===== src/rtl/amba3_axi2apb_bridge_pkg.sv =====
// Shared AMBA3 types and burst helpers for the AXI3-to-APB3 bridge.
package amba3_axi2apb_bridge_pkg;

  localparam int unsigned AXI_LEN_W   = 4;
  localparam int unsigned AXI_SIZE_W  = 3;
  localparam int unsigned AXI_BURST_W = 2;

  typedef enum logic [1:0] {
    BURST_FIXED = 2'b00,
    BURST_INCR  = 2'b01,
    BURST_WRAP  = 2'b10,
    BURST_RSVD  = 2'b11
  } burst_type_t;

  typedef enum logic [1:0] {
    RESP_OKAY   = 2'b00,
    RESP_EXOKAY = 2'b01,
    RESP_SLVERR = 2'b10,
    RESP_DECERR = 2'b11
  } resp_type_t;

  typedef enum logic [2:0] {
    IDLE   = 3'd0,
    WDATA  = 3'd1,
    SETUP  = 3'd2,
    ACCESS = 3'd3,
    RBEAT  = 3'd4,
    BRESP  = 3'd5
  } axi2apb_state_t;

  // Address of the next beat; reserved burst and illegal wrap lengths behave as INCR.
  function automatic logic [63:0] next_burst_addr(input logic [63:0]            addr,
                                                  input logic [AXI_LEN_W-1:0]   len,
                                                  input logic [AXI_SIZE_W-1:0]  size,
                                                  input logic [AXI_BURST_W-1:0] burst);
    logic [63:0] incr;
    logic [63:0] wmask;
    incr  = addr + (64'd1 << size);
    wmask = ((64'(len) + 64'd1) << size) - 64'd1;
    if (burst == BURST_FIXED) return addr;
    if (burst == BURST_WRAP && (len == 4'd1 || len == 4'd3 || len == 4'd7 || len == 4'd15))
      return (addr & ~wmask) | (incr & wmask);
    return incr;
  endfunction

  // Most severe of two responses: DECERR > SLVERR > OKAY.
  function automatic resp_type_t resp_max(input resp_type_t a, input resp_type_t b);
    if (a == RESP_DECERR || b == RESP_DECERR) return RESP_DECERR;
    if (a == RESP_SLVERR || b == RESP_SLVERR) return RESP_SLVERR;
    return RESP_OKAY;
  endfunction

endpackage


===== src/rtl/amba3_apb_decoder.sv =====
// Combinational APB slave decoder; lowest-index matching window wins.
module amba3_apb_decoder #(
  parameter int unsigned ADDR_WIDTH = 32,
  parameter int unsigned NUM_SLAVES = 4,
  parameter int unsigned IDX_W      = 2,
  parameter logic [NUM_SLAVES-1:0][ADDR_WIDTH-1:0] SLAVE_BASE = '0,
  parameter logic [NUM_SLAVES-1:0][ADDR_WIDTH-1:0] SLAVE_MASK = '0
) (
  input  logic [ADDR_WIDTH-1:0] addr,
  output logic [IDX_W-1:0]      idx_c,
  output logic                  hit_c
);

  always_comb begin
    idx_c = '0;
    hit_c = 1'b0;
    for (int i = int'(NUM_SLAVES) - 1; i >= 0; i--) begin
      if ((addr & SLAVE_MASK[i]) == SLAVE_BASE[i]) begin
        idx_c = IDX_W'(i);
        hit_c = 1'b1;
      end
    end
  end

endmodule


===== src/rtl/amba3_axi2apb_bridge.sv =====
// AXI3 slave to APB3 master bridge, one transaction at a time, bursts split per beat.
// Optional PREADY timeout built when AMBA3_AXI2APB_TIMEOUT_EN is defined.
module amba3_axi2apb_bridge
  import amba3_axi2apb_bridge_pkg::*;
#(
  parameter int unsigned ADDR_WIDTH     = 32,
  parameter int unsigned DATA_WIDTH     = 32,
  parameter int unsigned ID_WIDTH       = 4,
  parameter int unsigned NUM_SLAVES     = 4,
  parameter logic [NUM_SLAVES-1:0][ADDR_WIDTH-1:0] SLAVE_BASE = '0,
  parameter logic [NUM_SLAVES-1:0][ADDR_WIDTH-1:0] SLAVE_MASK =
    {NUM_SLAVES{ADDR_WIDTH'(32'hFFFF_F000)}},
  parameter int unsigned TIMEOUT_CYCLES = 256
) (
  input  logic                             aclk,
  input  logic                             areset_n,
  input  logic [ID_WIDTH-1:0]              awid,
  input  logic [ADDR_WIDTH-1:0]            awaddr,
  input  logic [3:0]                       awlen,
  input  logic [2:0]                       awsize,
  input  logic [1:0]                       awburst,
  input  logic                             awvalid,
  output logic                             awready,
  input  logic [ID_WIDTH-1:0]              wid,
  input  logic [DATA_WIDTH-1:0]            wdata,
  input  logic [DATA_WIDTH/8-1:0]          wstrb,
  input  logic                             wlast,
  input  logic                             wvalid,
  output logic                             wready,
  output logic [ID_WIDTH-1:0]              bid,
  output logic [1:0]                       bresp,
  output logic                             bvalid,
  input  logic                             bready,
  input  logic [ID_WIDTH-1:0]              arid,
  input  logic [ADDR_WIDTH-1:0]            araddr,
  input  logic [3:0]                       arlen,
  input  logic [2:0]                       arsize,
  input  logic [1:0]                       arburst,
  input  logic                             arvalid,
  output logic                             arready,
  output logic [ID_WIDTH-1:0]              rid,
  output logic [DATA_WIDTH-1:0]            rdata,
  output logic [1:0]                       rresp,
  output logic                             rlast,
  output logic                             rvalid,
  input  logic                             rready,
  output logic [ADDR_WIDTH-1:0]            paddr,
  output logic                             pwrite,
  output logic [DATA_WIDTH-1:0]            pwdata,
  output logic                             penable,
  output logic [NUM_SLAVES-1:0]            psel,
  input  logic [NUM_SLAVES*DATA_WIDTH-1:0] prdata,
  input  logic [NUM_SLAVES-1:0]            pready,
  input  logic [NUM_SLAVES-1:0]            pslverr
);

  localparam int unsigned IDX_W    = (NUM_SLAVES > 1) ? $clog2(NUM_SLAVES) : 1;
  localparam int unsigned SIZE_MAX = $clog2(DATA_WIDTH / 8);

  axi2apb_state_t         state;
  logic                   rd_first;
  logic                   wr_q;
  logic [ID_WIDTH-1:0]    id_q;
  logic [ADDR_WIDTH-1:0]  addr_q;
  logic [AXI_LEN_W-1:0]   len_q;
  logic [AXI_SIZE_W-1:0]  size_q;
  logic [AXI_BURST_W-1:0] burst_q;
  logic [AXI_LEN_W-1:0]   beat_q;
  resp_type_t             acc_q;
  resp_type_t             err_resp_q;
  logic                   err_q;
  logic                   wlast_q;
  logic [IDX_W-1:0]       idx_q;

  logic [ADDR_WIDTH-1:0]  dec_addr;
  logic [AXI_SIZE_W-1:0]  dec_size;
  logic [IDX_W-1:0]       dec_idx;
  logic                   dec_hit;
  logic                   go_setup_c;
  logic                   pready_sel;
  logic                   pslverr_sel;
  logic [DATA_WIDTH-1:0]  prdata_sel;
  logic                   timeout_hit;
  logic                   beat_done;
  resp_type_t             beat_resp_c;
  resp_type_t             wr_resp_c;
  logic [DATA_WIDTH-1:0]  beat_rdata;
  logic [ADDR_WIDTH-1:0]  next_addr;
  logic                   unused_ok;

  // The first beat of a read decodes the AR address directly while still in IDLE.
  assign dec_addr   = (state == IDLE) ? araddr : addr_q;
  assign dec_size   = (state == IDLE) ? arsize : size_q;
  assign go_setup_c = (state == IDLE  && arready && arvalid) ||
                      (state == WDATA && wvalid) ||
                      (state == RBEAT && rready && !rlast);

  assign pready_sel  = pready[idx_q];
  assign pslverr_sel = pslverr[idx_q];
  assign prdata_sel  = prdata[idx_q*DATA_WIDTH +: DATA_WIDTH];
  assign next_addr   = ADDR_WIDTH'(next_burst_addr(64'(addr_q), len_q, size_q, burst_q));
  assign unused_ok   = ^{wstrb, wid};

  amba3_apb_decoder #(
    .ADDR_WIDTH (ADDR_WIDTH),
    .NUM_SLAVES (NUM_SLAVES),
    .IDX_W      (IDX_W),
    .SLAVE_BASE (SLAVE_BASE),
    .SLAVE_MASK (SLAVE_MASK)
  ) u_dec (
    .addr  (dec_addr),
    .idx_c (dec_idx),
    .hit_c (dec_hit)
  );

`ifdef AMBA3_AXI2APB_TIMEOUT_EN
  localparam int unsigned TMO_W = $clog2(TIMEOUT_CYCLES + 1);
  logic [TMO_W-1:0] tmo_cnt;

  always_ff @(posedge aclk) begin
    if (!areset_n || state != ACCESS) tmo_cnt <= '0;
    else                              tmo_cnt <= tmo_cnt + TMO_W'(1);
  end

  assign timeout_hit = (state == ACCESS) && !pready_sel &&
                       (tmo_cnt == TMO_W'(TIMEOUT_CYCLES - 1));
`else
  logic unused_tmo;
  assign unused_tmo  = ^TIMEOUT_CYCLES;
  assign timeout_hit = 1'b0;
`endif

  // Beat completion: decode/size error in SETUP, or PREADY/timeout in ACCESS.
  always_comb begin
    beat_done   = 1'b0;
    beat_resp_c = RESP_OKAY;
    beat_rdata  = '0;
    if (state == SETUP && err_q) begin
      beat_done   = 1'b1;
      beat_resp_c = err_resp_q;
    end else if (state == ACCESS && (pready_sel || timeout_hit)) begin
      beat_done = 1'b1;
      if (pready_sel) begin
        beat_rdata  = prdata_sel;
        beat_resp_c = pslverr_sel ? RESP_SLVERR : RESP_OKAY;
      end else begin
        beat_resp_c = RESP_SLVERR;
      end
    end
  end

  always_comb begin
    wr_resp_c = resp_max(acc_q, beat_resp_c);
    if (wlast_q != (beat_q == len_q)) wr_resp_c = RESP_SLVERR;
  end

  always_ff @(posedge aclk) begin
    if (!areset_n) begin
      state      <= IDLE;
      rd_first   <= 1'b1;
      wr_q       <= 1'b0;
      id_q       <= '0;
      addr_q     <= '0;
      len_q      <= '0;
      size_q     <= '0;
      burst_q    <= '0;
      beat_q     <= '0;
      acc_q      <= RESP_OKAY;
      err_resp_q <= RESP_OKAY;
      err_q      <= 1'b0;
      wlast_q    <= 1'b0;
      idx_q      <= '0;
      awready    <= 1'b0;
      arready    <= 1'b0;
      wready     <= 1'b0;
      bvalid     <= 1'b0;
      bid        <= '0;
      bresp      <= '0;
      rvalid     <= 1'b0;
      rid        <= '0;
      rdata      <= '0;
      rresp      <= '0;
      rlast      <= 1'b0;
      paddr      <= '0;
      pwrite     <= 1'b0;
      pwdata     <= '0;
      penable    <= 1'b0;
      psel       <= '0;
    end else begin
      case (state)
        IDLE: begin
          if (arready) begin
            if (arvalid) begin
              arready  <= 1'b0;
              rd_first <= 1'b0;
              wr_q     <= 1'b0;
              id_q     <= arid;
              addr_q   <= araddr;
              len_q    <= arlen;
              size_q   <= arsize;
              burst_q  <= arburst;
              beat_q   <= '0;
              acc_q    <= RESP_OKAY;
              state    <= SETUP;
            end
          end else if (awready) begin
            if (awvalid) begin
              awready  <= 1'b0;
              rd_first <= 1'b1;
              wr_q     <= 1'b1;
              id_q     <= awid;
              addr_q   <= awaddr;
              len_q    <= awlen;
              size_q   <= awsize;
              burst_q  <= awburst;
              beat_q   <= '0;
              acc_q    <= RESP_OKAY;
              wready   <= 1'b1;
              state    <= WDATA;
            end
          end else if (arvalid && (!awvalid || rd_first)) begin
            arready <= 1'b1;
          end else if (awvalid) begin
            awready <= 1'b1;
          end
        end
        WDATA: begin
          if (wvalid) begin
            wready  <= 1'b0;
            wlast_q <= wlast;
            state   <= SETUP;
          end
        end
        SETUP: begin
          if (!err_q) begin
            penable <= 1'b1;
            state   <= ACCESS;
          end
        end
        ACCESS: ;
        RBEAT: begin
          if (rready) begin
            rvalid <= 1'b0;
            state  <= rlast ? IDLE : SETUP;
          end
        end
        BRESP: begin
          if (bready) begin
            bvalid <= 1'b0;
            state  <= IDLE;
          end
        end
        default: state <= IDLE;
      endcase

      if (beat_done) begin
        psel    <= '0;
        penable <= 1'b0;
        addr_q  <= next_addr;
        beat_q  <= beat_q + AXI_LEN_W'(1);
        if (!wr_q) begin
          rvalid <= 1'b1;
          rid    <= id_q;
          rdata  <= beat_rdata;
          rresp  <= beat_resp_c;
          rlast  <= (beat_q == len_q);
          state  <= RBEAT;
        end else begin
          acc_q <= wr_resp_c;
          if (beat_q == len_q) begin
            bvalid <= 1'b1;
            bid    <= id_q;
            bresp  <= wr_resp_c;
            state  <= BRESP;
          end else begin
            wready <= 1'b1;
            state  <= WDATA;
          end
        end
      end

      // Setup phase of the next beat; errors are resolved here so no PSEL is issued.
      if (go_setup_c) begin
        paddr  <= dec_addr;
        pwrite <= (state == WDATA);
        idx_q  <= dec_idx;
        if (state == WDATA) pwdata <= wdata;
        if (dec_hit && dec_size <= AXI_SIZE_W'(SIZE_MAX)) begin
          psel  <= NUM_SLAVES'(1) << dec_idx;
          err_q <= 1'b0;
        end else begin
          err_q      <= 1'b1;
          err_resp_q <= dec_hit ? RESP_SLVERR : RESP_DECERR;
        end
      end
    end
  end

endmodule


===== config.mk =====
export PLATFORM = ihp-sg13g2
export DESIGN_NAME = amba3_axi2apb_bridge
export DESIGN_NICKNAME = d
export VERILOG_FILES = /design/src/rtl/amba3_axi2apb_bridge_pkg.sv /design/src/rtl/amba3_apb_decoder.sv /design/src/rtl/amba3_axi2apb_bridge.sv
export SDC_FILE = /design/constraint.sdc
export NUM_CORES = 1
export LEC_CHECK = 0
export ABC_AREA = 1
export BUFFER_PORTS_ARGS = -buffer_cell sg13g2_buf_2
export CAP_MARGIN = 10
export CELL_PAD_IN_SITES_DETAIL_PLACEMENT = 1
export CELL_PAD_IN_SITES_GLOBAL_PLACEMENT = 2
export CORE_MARGIN = 24
export CORE_UTILIZATION = 31
export CTS_BUF_LIST = sg13g2_buf_8
export DETAILED_ROUTE_END_ITERATION = 10
export PLACE_DENSITY = 0.83
export RECOVER_POWER = 50
export SYNTH_ARGS = -nofsm -noshare
export SYNTH_HDL_FRONTEND = slang
export SYNTH_SLANG_ARGS = --single-unit

===== constraint.sdc =====
create_clock -name aclk -period 2.4 [get_ports aclk]
set_input_delay 0.48 -clock aclk [delete_from_list [all_inputs] [get_ports aclk]]
set_output_delay 0.48 -clock aclk [all_outputs]
set_load 0.02 [all_outputs]

## Yosys cells after proc, flatten, opt, wreduce, memory -nomap -nowiden

Index checks and enable logic that the tools add are counted.
W data, S select, Z words.

- Bits in registers: 180
- Input bits: 274
- Output and inout bits: 120
- Word-level logic and storage cells: 219

- $add $sub $neg: 4
- Order comparisons: 1
- Equality and inequality tests: 26
- Shift operators: 2
- Muxes and demuxes: 109
- Bitwise gates (word level): 9
- Reductions and logical operators: 39

Operators with widths:

| kind | count |
|---|---|
| $mux W32 | 14 |
| $mux W4 | 17 |
| $and A32 B32 Y32 | 2 |
| $mux W3 | 16 |
| $mux W2 | 21 |
| $mux W1 | 39 |
| $add A32 B32 Y32 | 1 |
| $logic_not A32 Y1 | 1 |
| $not A32 Y32 | 1 |
| $or A32 B32 Y32 | 1 |
| $shl A1 B3 Y32 const A | 1 |
| $shl A5 B3 Y32 | 1 |
| $sub A32 B1 Y32 const B | 1 |
| $pmux W3 S6 | 1 |
| $ne A3 B3 Y1 const B | 4 |
| $ne A4 B4 Y1 const B | 3 |
| $reduce_and A2 Y1 | 6 |
| $eq A2 B2 Y1 const B | 5 |
| $logic_and A1 B1 Y1 | 10 |
| $logic_or A1 B1 Y1 | 8 |
| $reduce_and A4 Y1 | 2 |
| $reduce_and A8 Y1 | 1 |
| $eq A3 B2 Y1 const B | 2 |
| $eq A3 B3 Y1 const B | 2 |
| other kinds (21) | 30 |

## Logic depth before layout (Yosys ltp)

Gate-level depths: netlist of run 1.

- Word-level depth: 13
- Gate-level depth with buffers: 23
- Depth with buffers taken out: 22

## Hierarchy

From an unflattened synthesis of run 1, not the netlist that was laid out.

- Cells, all modules: 1522
- Area, all modules: 20273.8 um^2

Modules (own cells, without submodules):

| module | times used | cells each | area each (um^2) | seq. area each (um^2) |
|---|---|---|---|---|
| amba3_axi2apb_bridge | 1 | 1500 | 20092.3 | 8916.0 |
| amba3_apb_decoder | 1 | 22 | 181.4 | 0.0 |

## Worst setup path before layout of run 1

Ideal clock, no wire load.

- Path kind: reg-to-reg
- Start point: reg size_q[0]
- End point: reg addr_q[29]
- Library setup time: 0.122 ns
- Arrival: 2.022 ns
- Data required time: 2.278 ns
- Path slack: 0.256 ns
- Stages on the path, launching flop included: 21
- Path buffers: 1
- Clock period less this slack: 2.144 ns
- Path through: dfrbpq_1 buf_16 nor2_2 nand3_1 o21ai_1 nand2_2 nand2_2 nand2_2 nand2_2 nand3_1 nand2_2 nand2_2 nand2_2 nand4_1 nor3_2 nand3_1 nor3_2 nand3_1 nand2_2 nand2_2 a21oi_2

- Longest elaborated chain between the ends: 9
- Elaborated cells between the ends (all ways): 12
- Classes of those cells: add/sub (2); shift (2); mux (4); bitwise (4)

Ends and longest elaborated chain:

| what | RTL line | source |
|---|---|---|
| from (decl) | amba3_axi2apb_bridge.sv:66 | `logic [AXI_SIZE_W-1:0] size_q;` |
| from (signal assigned) | amba3_axi2apb_bridge.sv:200 | `size_q <= arsize;` |
| from (signal assigned) | amba3_axi2apb_bridge.sv:214 | `size_q <= awsize;` |
| $shl A5 B3 Y32 | amba3_axi2apb_bridge_pkg.sv:39 | `wmask = ((64'(len) + 64'd1) << size) - 64'd1;` |
| $sub A32 B1 Y32 | amba3_axi2apb_bridge_pkg.sv:39 |  |
| $not A32 Y32 | amba3_axi2apb_bridge_pkg.sv:42 | `return (addr & ~wmask) \| (incr & wmask);` |
| $and A32 B32 Y32 | amba3_axi2apb_bridge_pkg.sv:42 |  |
| $or A32 B32 Y32 | amba3_axi2apb_bridge_pkg.sv:42 |  |
| $mux W32 | amba3_axi2apb_bridge_pkg.sv:41 | `if (burst == BURST_WRAP && (len == 4'd1 \|\| len == 4'd3 \|\| len == 4'd7 \|\| len == 4'd15))` |
| $mux W32 * | amba3_axi2apb_bridge_pkg.sv:43 | `return incr;` |
| $mux W32 * | amba3_axi2apb_bridge_pkg.sv:41 |  |
| $mux W32 * | amba3_axi2apb_bridge.sv:256 | `if (beat_done) begin` |
| to (signal assigned) | amba3_axi2apb_bridge.sv:198 | `addr_q <= araddr;` |
| to (signal assigned) | amba3_axi2apb_bridge.sv:212 | `addr_q <= awaddr;` |
| to (signal assigned) | amba3_axi2apb_bridge.sv:259 | `addr_q <= next_addr;` |
| to (decl) | amba3_axi2apb_bridge.sv:64 | `logic [ADDR_WIDTH-1:0] addr_q;` |

Mark *: on every way between the ends. The rest lies on a longest branch, timed or not.
A chain may end at the register's enable or synchronous reset.

## Worst setup path in the final report of run 1

- Start point: reg size_q[1]
- End point: reg addr_q[31]

Same word-level chain as after synthesis.

==> run metrics, run 1 <==
GR Overflow Total 0; slew margin rel. 0.836; # Taps 0; core box area 56200 um^2; CP Class flip-flop to flip-flop; max-fanout violation count 1; Clock Skews 0.00793 ns; syn avg cell area around 14 um^2; CTS Buf Count 49; RePlAce Congestion ~0.56; io pins slightly below 400; CP endpoint kind flip-flop; P_leak between 1500 and 2000 nW; fin crit share 0.949; CTS tree built; share of cells above drive strength 1 0.139; Clock Path Buffers 3; Critical Path AT 2.46 ns; startpoint types flip-flop; vias 9898; largest net degree at the start of global routing 17; number of max-cap violations 0; Cell variety after synth 35; CTS Sinks 180; most frequent cells in the layout buf_1 (252), a21oi_1 (219), tiehi (180), dfrbpq_1 (177), buf_2 (172); Worst Path Required roughly 2.6 ns; clock share of power 0.240; Yosys Warn Count 1; worst slew pin tran between 0.4 and 0.5 ns; first-pass GRT wire length 77600 um; Area Growth Syn to Fin 29.5%; Final Non-Filler Cells 1824; Clk Latency, worst-skew pair approximately 0.31 ns; CTS root buffer buf_8; status complete, but fails checks; Switch Pwr 3.03 mW; initial DRC count about 410; Cell Rows 62; initial antenna violation count 0; number of port buffers approximately 280; Worst Hold Class flip-flop to flip-flop; wire length per cell 28.8 um; H-tree levels 5; Post-synth top flop dfrbpq_1; Vert. Die Dim 288 um; Synth Cell Area roughly 18000 um^2; pwr dens 447 nW/um^2; initial cell density of the core 0.318; die area approximately 83000 um^2; vias in the first global route 10700; nets 2088; DR pass1 iterations 4; sequential power share 0.497; die span in x 288 um; Slew Viols, Final 0; # placed instances 1754; combinational share of power 0.263; maximum clock rate 439 MHz; register area share after synthesis 0.493; HPWL Detailed approximately 43000 um; All-Layer GR Usage 0.0810; cts hold-fix bufs 0; CTS clk-pin slew, worst paths 0.03 ns; Final Setup Violations 0; DR vias/cell approximately 5.4; crit path max fanout 8; sw frac 0.293; Worst Hold Slack 0.278 ns; IR Drop Worst-Case VDD 0.00548 V; internal power 7.31 mW; residual DRC count 0; #FFs+latches synth 180; final core utilization 0.412; commonest non-fill, non-tap cell in the layout buf_1; fin crit period 2.28 ns; Antenna Cells 0; post-synthesis cell count 1244; final hold violations 0; violated checks max-fanout violations; antenna viol nets, final 0; final WL between 50000 and 60000 um
final timing paths:
path                                              from                      end  slack, ns  cells after the start
worst max-delay path            size_q[1]$_SDFFE_PN0P_  addr_q[31]$_SDFFE_PN0P_       0.12                     20
worst min-delay path                psel[3]$_SDFF_PN0_       psel[3]$_SDFF_PN0_       0.28                      2
worst max register to register  size_q[1]$_SDFFE_PN0P_  addr_q[31]$_SDFFE_PN0P_       0.12                     20
worst min register to register      psel[3]$_SDFF_PN0_       psel[3]$_SDFF_PN0_       0.28                      2
critical path, cell delays in order (launching register included):
cell,delay [ns]
dfrbpq_2,0.23
nor2_2,0.10
nand3_1,0.12
o21ai_1,0.15
nand2_2,0.07
nand2_2,0.05
nand2_2,0.06
nand2_2,0.04
nand3_1,0.10
nand2_2,0.05
nand2_2,0.07
nand2_2,0.07
nand4_1,0.20
nor3_2,0.14
nand3_1,0.18
nor3_2,0.17
buf_1,0.11
nand2_1,0.06
nand2_1,0.04
nand3_1,0.07
a21oi_1,0.08
metrics by stage:
stage / worst slack, ns / setup TNS, ns / cell area (um^2) / total power, mW
after floorplan: 0.256 / 0 / 19200 / 6.86
after CTS: 0.0265 / 0 / 23300 / 10.5
final: 0.123 / 0 / 23200 / 10.3
after global placement: 0.107 / 0 / 22000 / 7.92
after detailed placement: 0.0254 / 0 / 22000 / 7.98
after global routing: -0.00931 / -0.0169 / 23200 / 10.9
cells by family after synthesis:
kind of cell	count (synthesis)	share of synthesized area
compound gates	440	0.231
xor+xnor	21	0.0170
buf+inv	217	0.0824
flops	180	0.493
mux	3	0.00304
other cells	1	0.000406
simple gates	382	0.173
cell usage after synthesis (4+ instances only):
master	count	share of area
xor2_1	7	0.0057
nand2b_1	14	0.0071
dfrbpq_1	180	0.49
nand2_2	9	0.0055
inv_1	125	0.038
nor2_1	110	0.045
nand3b_1	4	0.0028
a22oi_1	41	0.025
a221oi_1	10	0.0081
nor2b_1	31	0.016
nand4_1	5	0.0030
nand3_1	31	0.016
a21oi_1	219	0.11
nor3_1	23	0.012
o21ai_1	166	0.084
nand2_1	141	0.057
buf_1	82	0.033
xnor2_1	14	0.011
layout make-up:
| cell class | instances | area (um^2) |
|---|---|---|
| timing repair buffer | 429 | 3490 |
| clock inverter | 12 | 65.3 |
| tie | 180 | 1310 |
| inverter | 128 | 702 |
| sequential | 180 | 8820 |
| multi-input combinational | 846 | 7610 |
| fill | 4238 | 33100 |
| clock buffer | 49 | 1160 |
flip-flops by register name (all words and copies together) (netlist names), 2 cells and up:
| signal | cells |
|---|---|
| beat_q | 4 |
| rdata | 32 |
| rresp | 2 |
| addr_q | 32 |
| paddr | 32 |
| bid | 4 |
| psel | 4 |
| acc_q | 2 |
| burst_q | 2 |
| pwdata | 32 |
| len_q | 4 |
| bresp | 2 |
| rid | 4 |
| id_q | 4 |
| err_resp_q | 2 |
| size_q | 3 |
| state | 3 |
layer usage:
metal / vias to the layer above / wire length, um / global-route usage
Metal5: - / 0 / 0
Metal4: 0 / 761 / 0.000707
Metal3: 93 / 23000 / 0.130
Metal2: 4509 / 28900 / 0.200
Metal1: 5296 / - / -
power groups by stage:
stage | sequential, mW | clock [mW] | combinational (mW)
2_1_floorplan | 5.30 | 0 | 1.56
3_3_place_gp | 5.16 | 0 | 2.75
3_5_place_dp | 5.19 | 0 | 2.80
4_1_cts | 5.15 | 2.55 | 2.81
5_1_grt | 5.19 | 2.68 | 3.06
6_report | 5.14 | 2.48 | 2.72
repair_timing:
item,4_1_cts,5_1_grt
endpoints found under the setup margin,1,13
setup buffers,2,7
pin swaps,1,8
hold endpoints to repair,0,0
gates resized for setup,0,9
Power figures use the tool's default switching activity.
==> inputs of run 2 (changes only) <==
--- a/config.mk
+++ b/config.mk
@@ -13,6 +13,6 @@
 export CORE_MARGIN = 24
-export CORE_UTILIZATION = 31
+export CORE_UTILIZATION = 32
 export CTS_BUF_LIST = sg13g2_buf_8
 export DETAILED_ROUTE_END_ITERATION = 10
-export PLACE_DENSITY = 0.83
+export PLACE_DENSITY = 0.85
 export RECOVER_POWER = 50
@@ -20,2 +20,3 @@
 export SYNTH_HDL_FRONTEND = slang
+export SYNTH_HIERARCHICAL = 1
 export SYNTH_SLANG_ARGS = --single-unit
--- a/constraint.sdc
+++ b/constraint.sdc
@@ -3,2 +3,2 @@
 set_output_delay 0.48 -clock aclk [all_outputs]
-set_load 0.02 [all_outputs]
+set_load 0.01 [all_outputs]
==> run metrics, run 2 <==
status complete, but fails checks; violated checks max-fanout violations; H-tree levels 5; first-pass GRT wire length 92700 um; residual DRC count 0; worst slew pin tran 0.527 ns; post-synthesis cell count 1522; initial cell density of the core 0.328; cts hold-fix bufs 0; CTS root buffer buf_8; most frequent cells in the layout a21oi_1 (305), buf_1 (292), buf_2 (271), o21ai_1 (248), inv_1 (189); share of cells above drive strength 1 0.157; Synth Cell Area 20300 um^2; CTS Buf Count 49; final WL 63100 um; antenna viol nets, final 0; IR Drop Worst-Case VDD 0.00871 V; pwr dens 392 nW/um^2; number of max-cap violations 0; hold depth 2; CTS clk-pin slew, worst paths around 0.030 ns; slew margin rel. 0.790; Worst Hold Slack 0.283 ns; startpoint types flip-flop; #FFs+latches synth 182; core box area 61800 um^2; nets 2482; pre-CTS setup slack 0.00282 ns; Yosys Warn Count 4; r2r worst-path depth 18; Worst Path Required 2.59 ns; register area share after synthesis 0.440; count leader, synth a21oi_1; clock share of power 0.236; RePlAce Congestion 0.585; Clock Skews 0.00773 ns; Reg2Reg Launch Point size_q[1]$_SDFFE_PN0P_; Worst Hold Class flip-flop to flip-flop; crit path max fanout 5; Total Power roughly 10 mW; Fill cells about 4700; syn avg cell area 13.3 um^2; fin crit period between 2 and 2.5 ns; CP endpoint kind flip-flop; Switch Pwr 3.03 mW; wire length per cell 28.5 um; share of Yosys cell area claimed by the top area cell type 0.440; largest cells by area after synthesis dfrbpq_1 (44%), a21oi_1 (14%), o21ai_1 (11%); initial antenna violation count 0; GR Overflow Total 0; Hold EP pwdata[10]$_SDFFE_PN0P_; DR vias/cell 5.45; P_leak 2090 nW; commonest non-fill, non-tap cell in the layout a21oi_1; initial DRC count 525; sw frac 0.291; maximum clock rate about 450 MHz; setup_tns 0 ns; commonest cells in the synthesized netlist a21oi_1 (305), o21ai_1 (248), dfrbpq_1 (182); cell taking the most area after synthesis dfrbpq_1; hold path start pwdata[10]$_SDFFE_PN0P_; fin crit share 0.924; Post-synth top flop dfrbpq_1; Final Setup Violations 0; max-fanout violation count 1; vias approximately 12000; DR pass1 iterations 4; die area around 90000 um^2; Cell variety after synth 35; io pins 394; largest net degree at the start of global routing 17; final hold violations 0; die span in x 300 um; dpl cell area about 25000 um^2; internal power roughly 7.4 mW; Critical R2R Capture addr_q[24]$_SDFFE_PN0P_; vias in the first global route 12800; Vert. Die Dim 300 um; Cell Rows 65; CTS tree built; Slew Viols, Final 0; Clock Path Buffers 3; sequential standard cell area between 8000 and 9000 um^2; Antenna Cells 0; CTS Sinks 182; Finished Cell Area between 20000 and 30000 um^2; Clk Latency, worst-skew pair 0.32 ns; Worst R2R Setup Slack 0.18 ns; Multi-input gate area 9450 um^2; # Taps 0; sequential power share 0.485; Critical Path AT 2.41 ns; All-Layer GR Usage 0.0902; CP Class flip-flop to flip-flop; worst setup margin 0.183 ns; Area Growth Syn to Fin 30.9%; HPWL Detailed 53400 um; number of port buffers 385; combinational share of power 0.278
[run 2: how the worst max path moves through the flow]
| stage | startpoint | end | slack [ns] | depth (start not counted) |
|---|---|---|---|---|
| floorplan | size_q[1]$_SDFFE_PN0P_ | addr_q[28]$_SDFFE_PN0P_ | 0.27 | 20 |
| global placement | size_q[1]$_SDFFE_PN0P_ | addr_q[31]$_SDFFE_PN0P_ | 0.1 | 17 |
| detailed placement | size_q[1]$_SDFFE_PN0P_ | addr_q[30]$_SDFFE_PN0P_ | 0.003 | 17 |
| CTS | size_q[1]$_SDFFE_PN0P_ | addr_q[24]$_SDFFE_PN0P_ | 0.07 | 17 |
| global route | size_q[1]$_SDFFE_PN0P_ | addr_q[24]$_SDFFE_PN0P_ | -0.009 | 18 |
| finish | size_q[1]$_SDFFE_PN0P_ | addr_q[24]$_SDFFE_PN0P_ | 0.18 | 18 |
[run 2: layout make-up]
type / count / area share
clock inverters: 10 / 0.00205
repair buffers: 565 / 0.174
multi-input cells: 1045 / 0.356
inverters: 181 / 0.0374
flip-flops and latches: 182 / 0.336
tie cells: 184 / 0.0503
clock buffers: 49 / 0.0436
[run 2: through the flow]
step / util / std cells
floorplan: - / 1704
global placement: 0.412 / 2146
detailed placement: 0.412 / 2146
CTS: 0.432 / 2206
global route: 0.429 / 2216
finish: 0.429 / 2216
[run 2: kinds of logic (layout without fill, tap and decap cells)]
group                     after synthesis  after routing  synth area share
AOI/OAI and AO/OA                     575            575             0.261
xor gates and xnor gates               18             18            0.0129
buffers and inverters                 293            805            0.0935
DFF                                   182            182             0.440
muxes                                  18             18            0.0161
other                                   2            184          0.000716
and+or+nand+nor                       434            434             0.176
[run 2: power groups by stage]
stage / logic, mW / clock network, mW / registers, mW
after global routing: 3.28 / 2.65 / 5.09
after floorplan: 1.77 / 0 / 5.09
after detailed placement: 2.98 / 0 / 5.10
final: 2.89 / 2.46 / 5.05
after CTS: 2.99 / 2.52 / 5.06
after global placement: 2.91 / 0 / 5.08
[run 2: repair_timing]
action                     4_1_cts  5_1_grt
setup endpoints to repair        1       15
pin swaps                        1        5
setup buffers                    1       10
gates resized for setup          0        3
[run 2: routing by layer]
layer   up-vias  wire, um  GRT usage  part of all wire
Metal5        -         0          0                 0
Metal4        0      1000          0             0.016
Metal3      134     28000      0.144              0.44
Metal2     5526     34200      0.224              0.54
Metal1     6427         -          -                 -
[run 2: worst max-delay path, cell delays in order, from the launching register on]
cell      delay, ns
dfrbpq_2       0.21
nor2_2         0.10
nand3_1        0.12
o21ai_1        0.16
nand2_2        0.10
nand2_2        0.05
nand3_1        0.12
nand2_2        0.06
nand3_1        0.11
nand2_2        0.06
nand4_1        0.09
buf_2          0.11
nor3_2         0.10
nand3_1        0.14
nor3_2         0.23
inv_2          0.07
o21ai_1        0.10
nand3_1        0.08
a21oi_1        0.07
==> inputs of run 3 (changes only) <==
Settings changed: CORE_MARGIN 24 to unset, PLACE_DENSITY 0.85 to unset, PLACE_DENSITY_LB_ADDON set to 0.1.
==> run metrics, run 3 (same netlist as run 2, synthesis figures left out) <==
status complete, but fails checks; violated checks max-fanout violations; die area approximately 80000 um^2; Total Power 10.4 mW; Clk Latency, worst-skew pair 0.32 ns; first-pass GRT wire length 90200 um; Metal2 GRT Util 0.227; DR vias/cell 5.39; Largest stage delay, worst path about 0.23 ns; vias in the first global route 13100; initial antenna violation count 0; maximum clock rate between 400 and 500 MHz; share of cells above drive strength 1 0.162; H-tree levels 5; CTS root buffer buf_8; GRT busiest layer Metal2; nets 2481; slew margin rel. 0.832; final WL 60200 um; final core utilization 0.425; CTS Sinks 182; Hold EP pwdata[14]$_SDFFE_PN0P_; residual DRC count 0; io pins 394; CP endpoint kind flip-flop; number of port buffers roughly 390; hold path start pwdata[14]$_SDFFE_PN0P_; grt Metal3 use 0.159; Worst Path Required 2.60 ns; CTS clk-pin slew, worst paths approximately 0.03 ns; IR Drop Worst-Case VDD 0.00889 V; commonest non-fill, non-tap cell in the layout a21oi_1; initial DRC count between 400 and 500; largest net degree at the start of global routing 17; pwr dens 392 nW/um^2; crit-path cells nor2_2, nand3_1, o21ai_1, nand2_2, nand2_2, nand3_1, nand2_2, nand3_1, nand2_2, nand4_1, buf_2, nor3_2, nand4_1, buf_2, nor3_2, buf_8, nand2b_2, nand2_2, nand3_1, a21oi_2; core box area 62600 um^2; Area Growth Syn to Fin 31.2%; Crit-path slowest cell dfrbpq_2; Final Setup Violations 0; Critical R2R Capture addr_q[29]$_SDFFE_PN0P_; die span in x 287 um; crit path max fanout 6; CTS tree built; Vert. Die Dim 287 um; wire length per cell 27.2 um; Antenna Cells 0; number of max-cap violations 0; # placed instances 2140; Worst R2R Setup Slack 0.16 ns; CTS Buf Count 49; dpl cell area roughly 25000 um^2; fin crit share 0.935; vias 11900; Worst Hold Class flip-flop to flip-flop; fin crit period 2.24 ns; max-fanout violation count 1; initial cell density of the core 0.324; hold depth 2; Metal4 usage 0.000574; antenna viol nets, final 0; most used cell, CP nand2_2; r2r worst-path depth 20; Clock Skews 0.00986 ns; Cell Rows 66; final hold violations 0; HPWL Detailed 50300 um; Worst Hold Slack 0.281 ns; most frequent cells in the layout a21oi_1 (305), buf_1 (284), buf_2 (275), o21ai_1 (248), inv_1 (189); Critical Path AT 2.44 ns; startpoint types flip-flop; CP Class flip-flop to flip-flop; GR Overflow Total 0; P_leak roughly 2100 nW; RePlAce Congestion approximately 0.57; DR pass1 iterations 4; worst slew pin tran around 0.42 ns; Finished Cell Area 26600 um^2; Slew Viols, Final 0; # Taps 0; All-Layer GR Usage 0.0950; Final Non-Filler Cells 2215; Clock Path Buffers 3; cts hold-fix bufs 0; Reg2Reg Launch Point size_q[1]$_SDFFE_PN0P_
-- run 3: cell types whose count changed in the layout (fill, tap and decap cells not counted) --
cell,change
nor3_1,-1
buf_4,+1
buf_1,-8
nor3_2,+1
buf_2,+4
dfrbpq_1,-1
nand2_2,+2
buf_8,+2
dfrbpq_2,+1
nand2_1,-2
-- run 3: worst max-delay path, delay by kind of cell, from the launching register on --
family	cells	cell delay (ns)
compound gates	2	0.24
buf+inv	3	0.35
flops	1	0.23
simple gates	15	1.28
-- run 3: timing repair --
action / in CTS / in global routing
setup buffers: 5 / 11
resized for setup: 0 / 8
pin swaps: 2 / 6
setup endpoints to repair: 6 / 17
-- run 3: cell type report --
cell class              count  area, um^2
tie cells                 184        1340
repair buffers            564        4660
multi-input cells        1045        9470
fillers                  4805       36000
flip-flops and latches    182        8920
clock inverters            10        54.4
clock buffers              49        1160
inverters                 181         992
-- run 3: metal layers --
metal | up-vias | routed length [um]
Metal1 | 6421 | -
Metal2 | 5450 | 32200
Metal5 | - | 0
Metal4 | 0 | 532
Metal3 | 77 | 27500
-- run 3: power by group --
part	total (mW)	switching (mW)	internal [mW]
sequential	5.05	0.211	4.84
clock	2.46	0.945	1.51
combinational	2.91	1.86	1.05
total	10.4	3.02	7.40
-- run 3: worst max-delay path by stage --
stage	start	end	slack, ns
2_1_floorplan	size_q[1]$_SDFFE_PN0P_	addr_q[28]$_SDFFE_PN0P_	0.27
3_3_place_gp	size_q[1]$_SDFFE_PN0P_	addr_q[29]$_SDFFE_PN0P_	0.04
3_5_place_dp	size_q[1]$_SDFFE_PN0P_	addr_q[28]$_SDFFE_PN0P_	-0.06
4_1_cts	size_q[1]$_SDFFE_PN0P_	addr_q[29]$_SDFFE_PN0P_	0.0009
5_1_grt	size_q[1]$_SDFFE_PN0P_	addr_q[24]$_SDFFE_PN0P_	-0.08
6_report	size_q[1]$_SDFFE_PN0P_	addr_q[29]$_SDFFE_PN0P_	0.16
-- run 3: metrics by stage --
| stage | worst slack (ns) | setup TNS [ns] |
|---|---|---|
| 2_1_floorplan | 0.265 | 0 |
| 3_3_place_gp | 0.0423 | 0 |
| 3_5_place_dp | -0.0576 | -0.209 |
| 4_1_cts | 0.000922 | 0 |
| 5_1_grt | -0.0810 | -0.546 |
| 6_report | 0.156 | 0 |
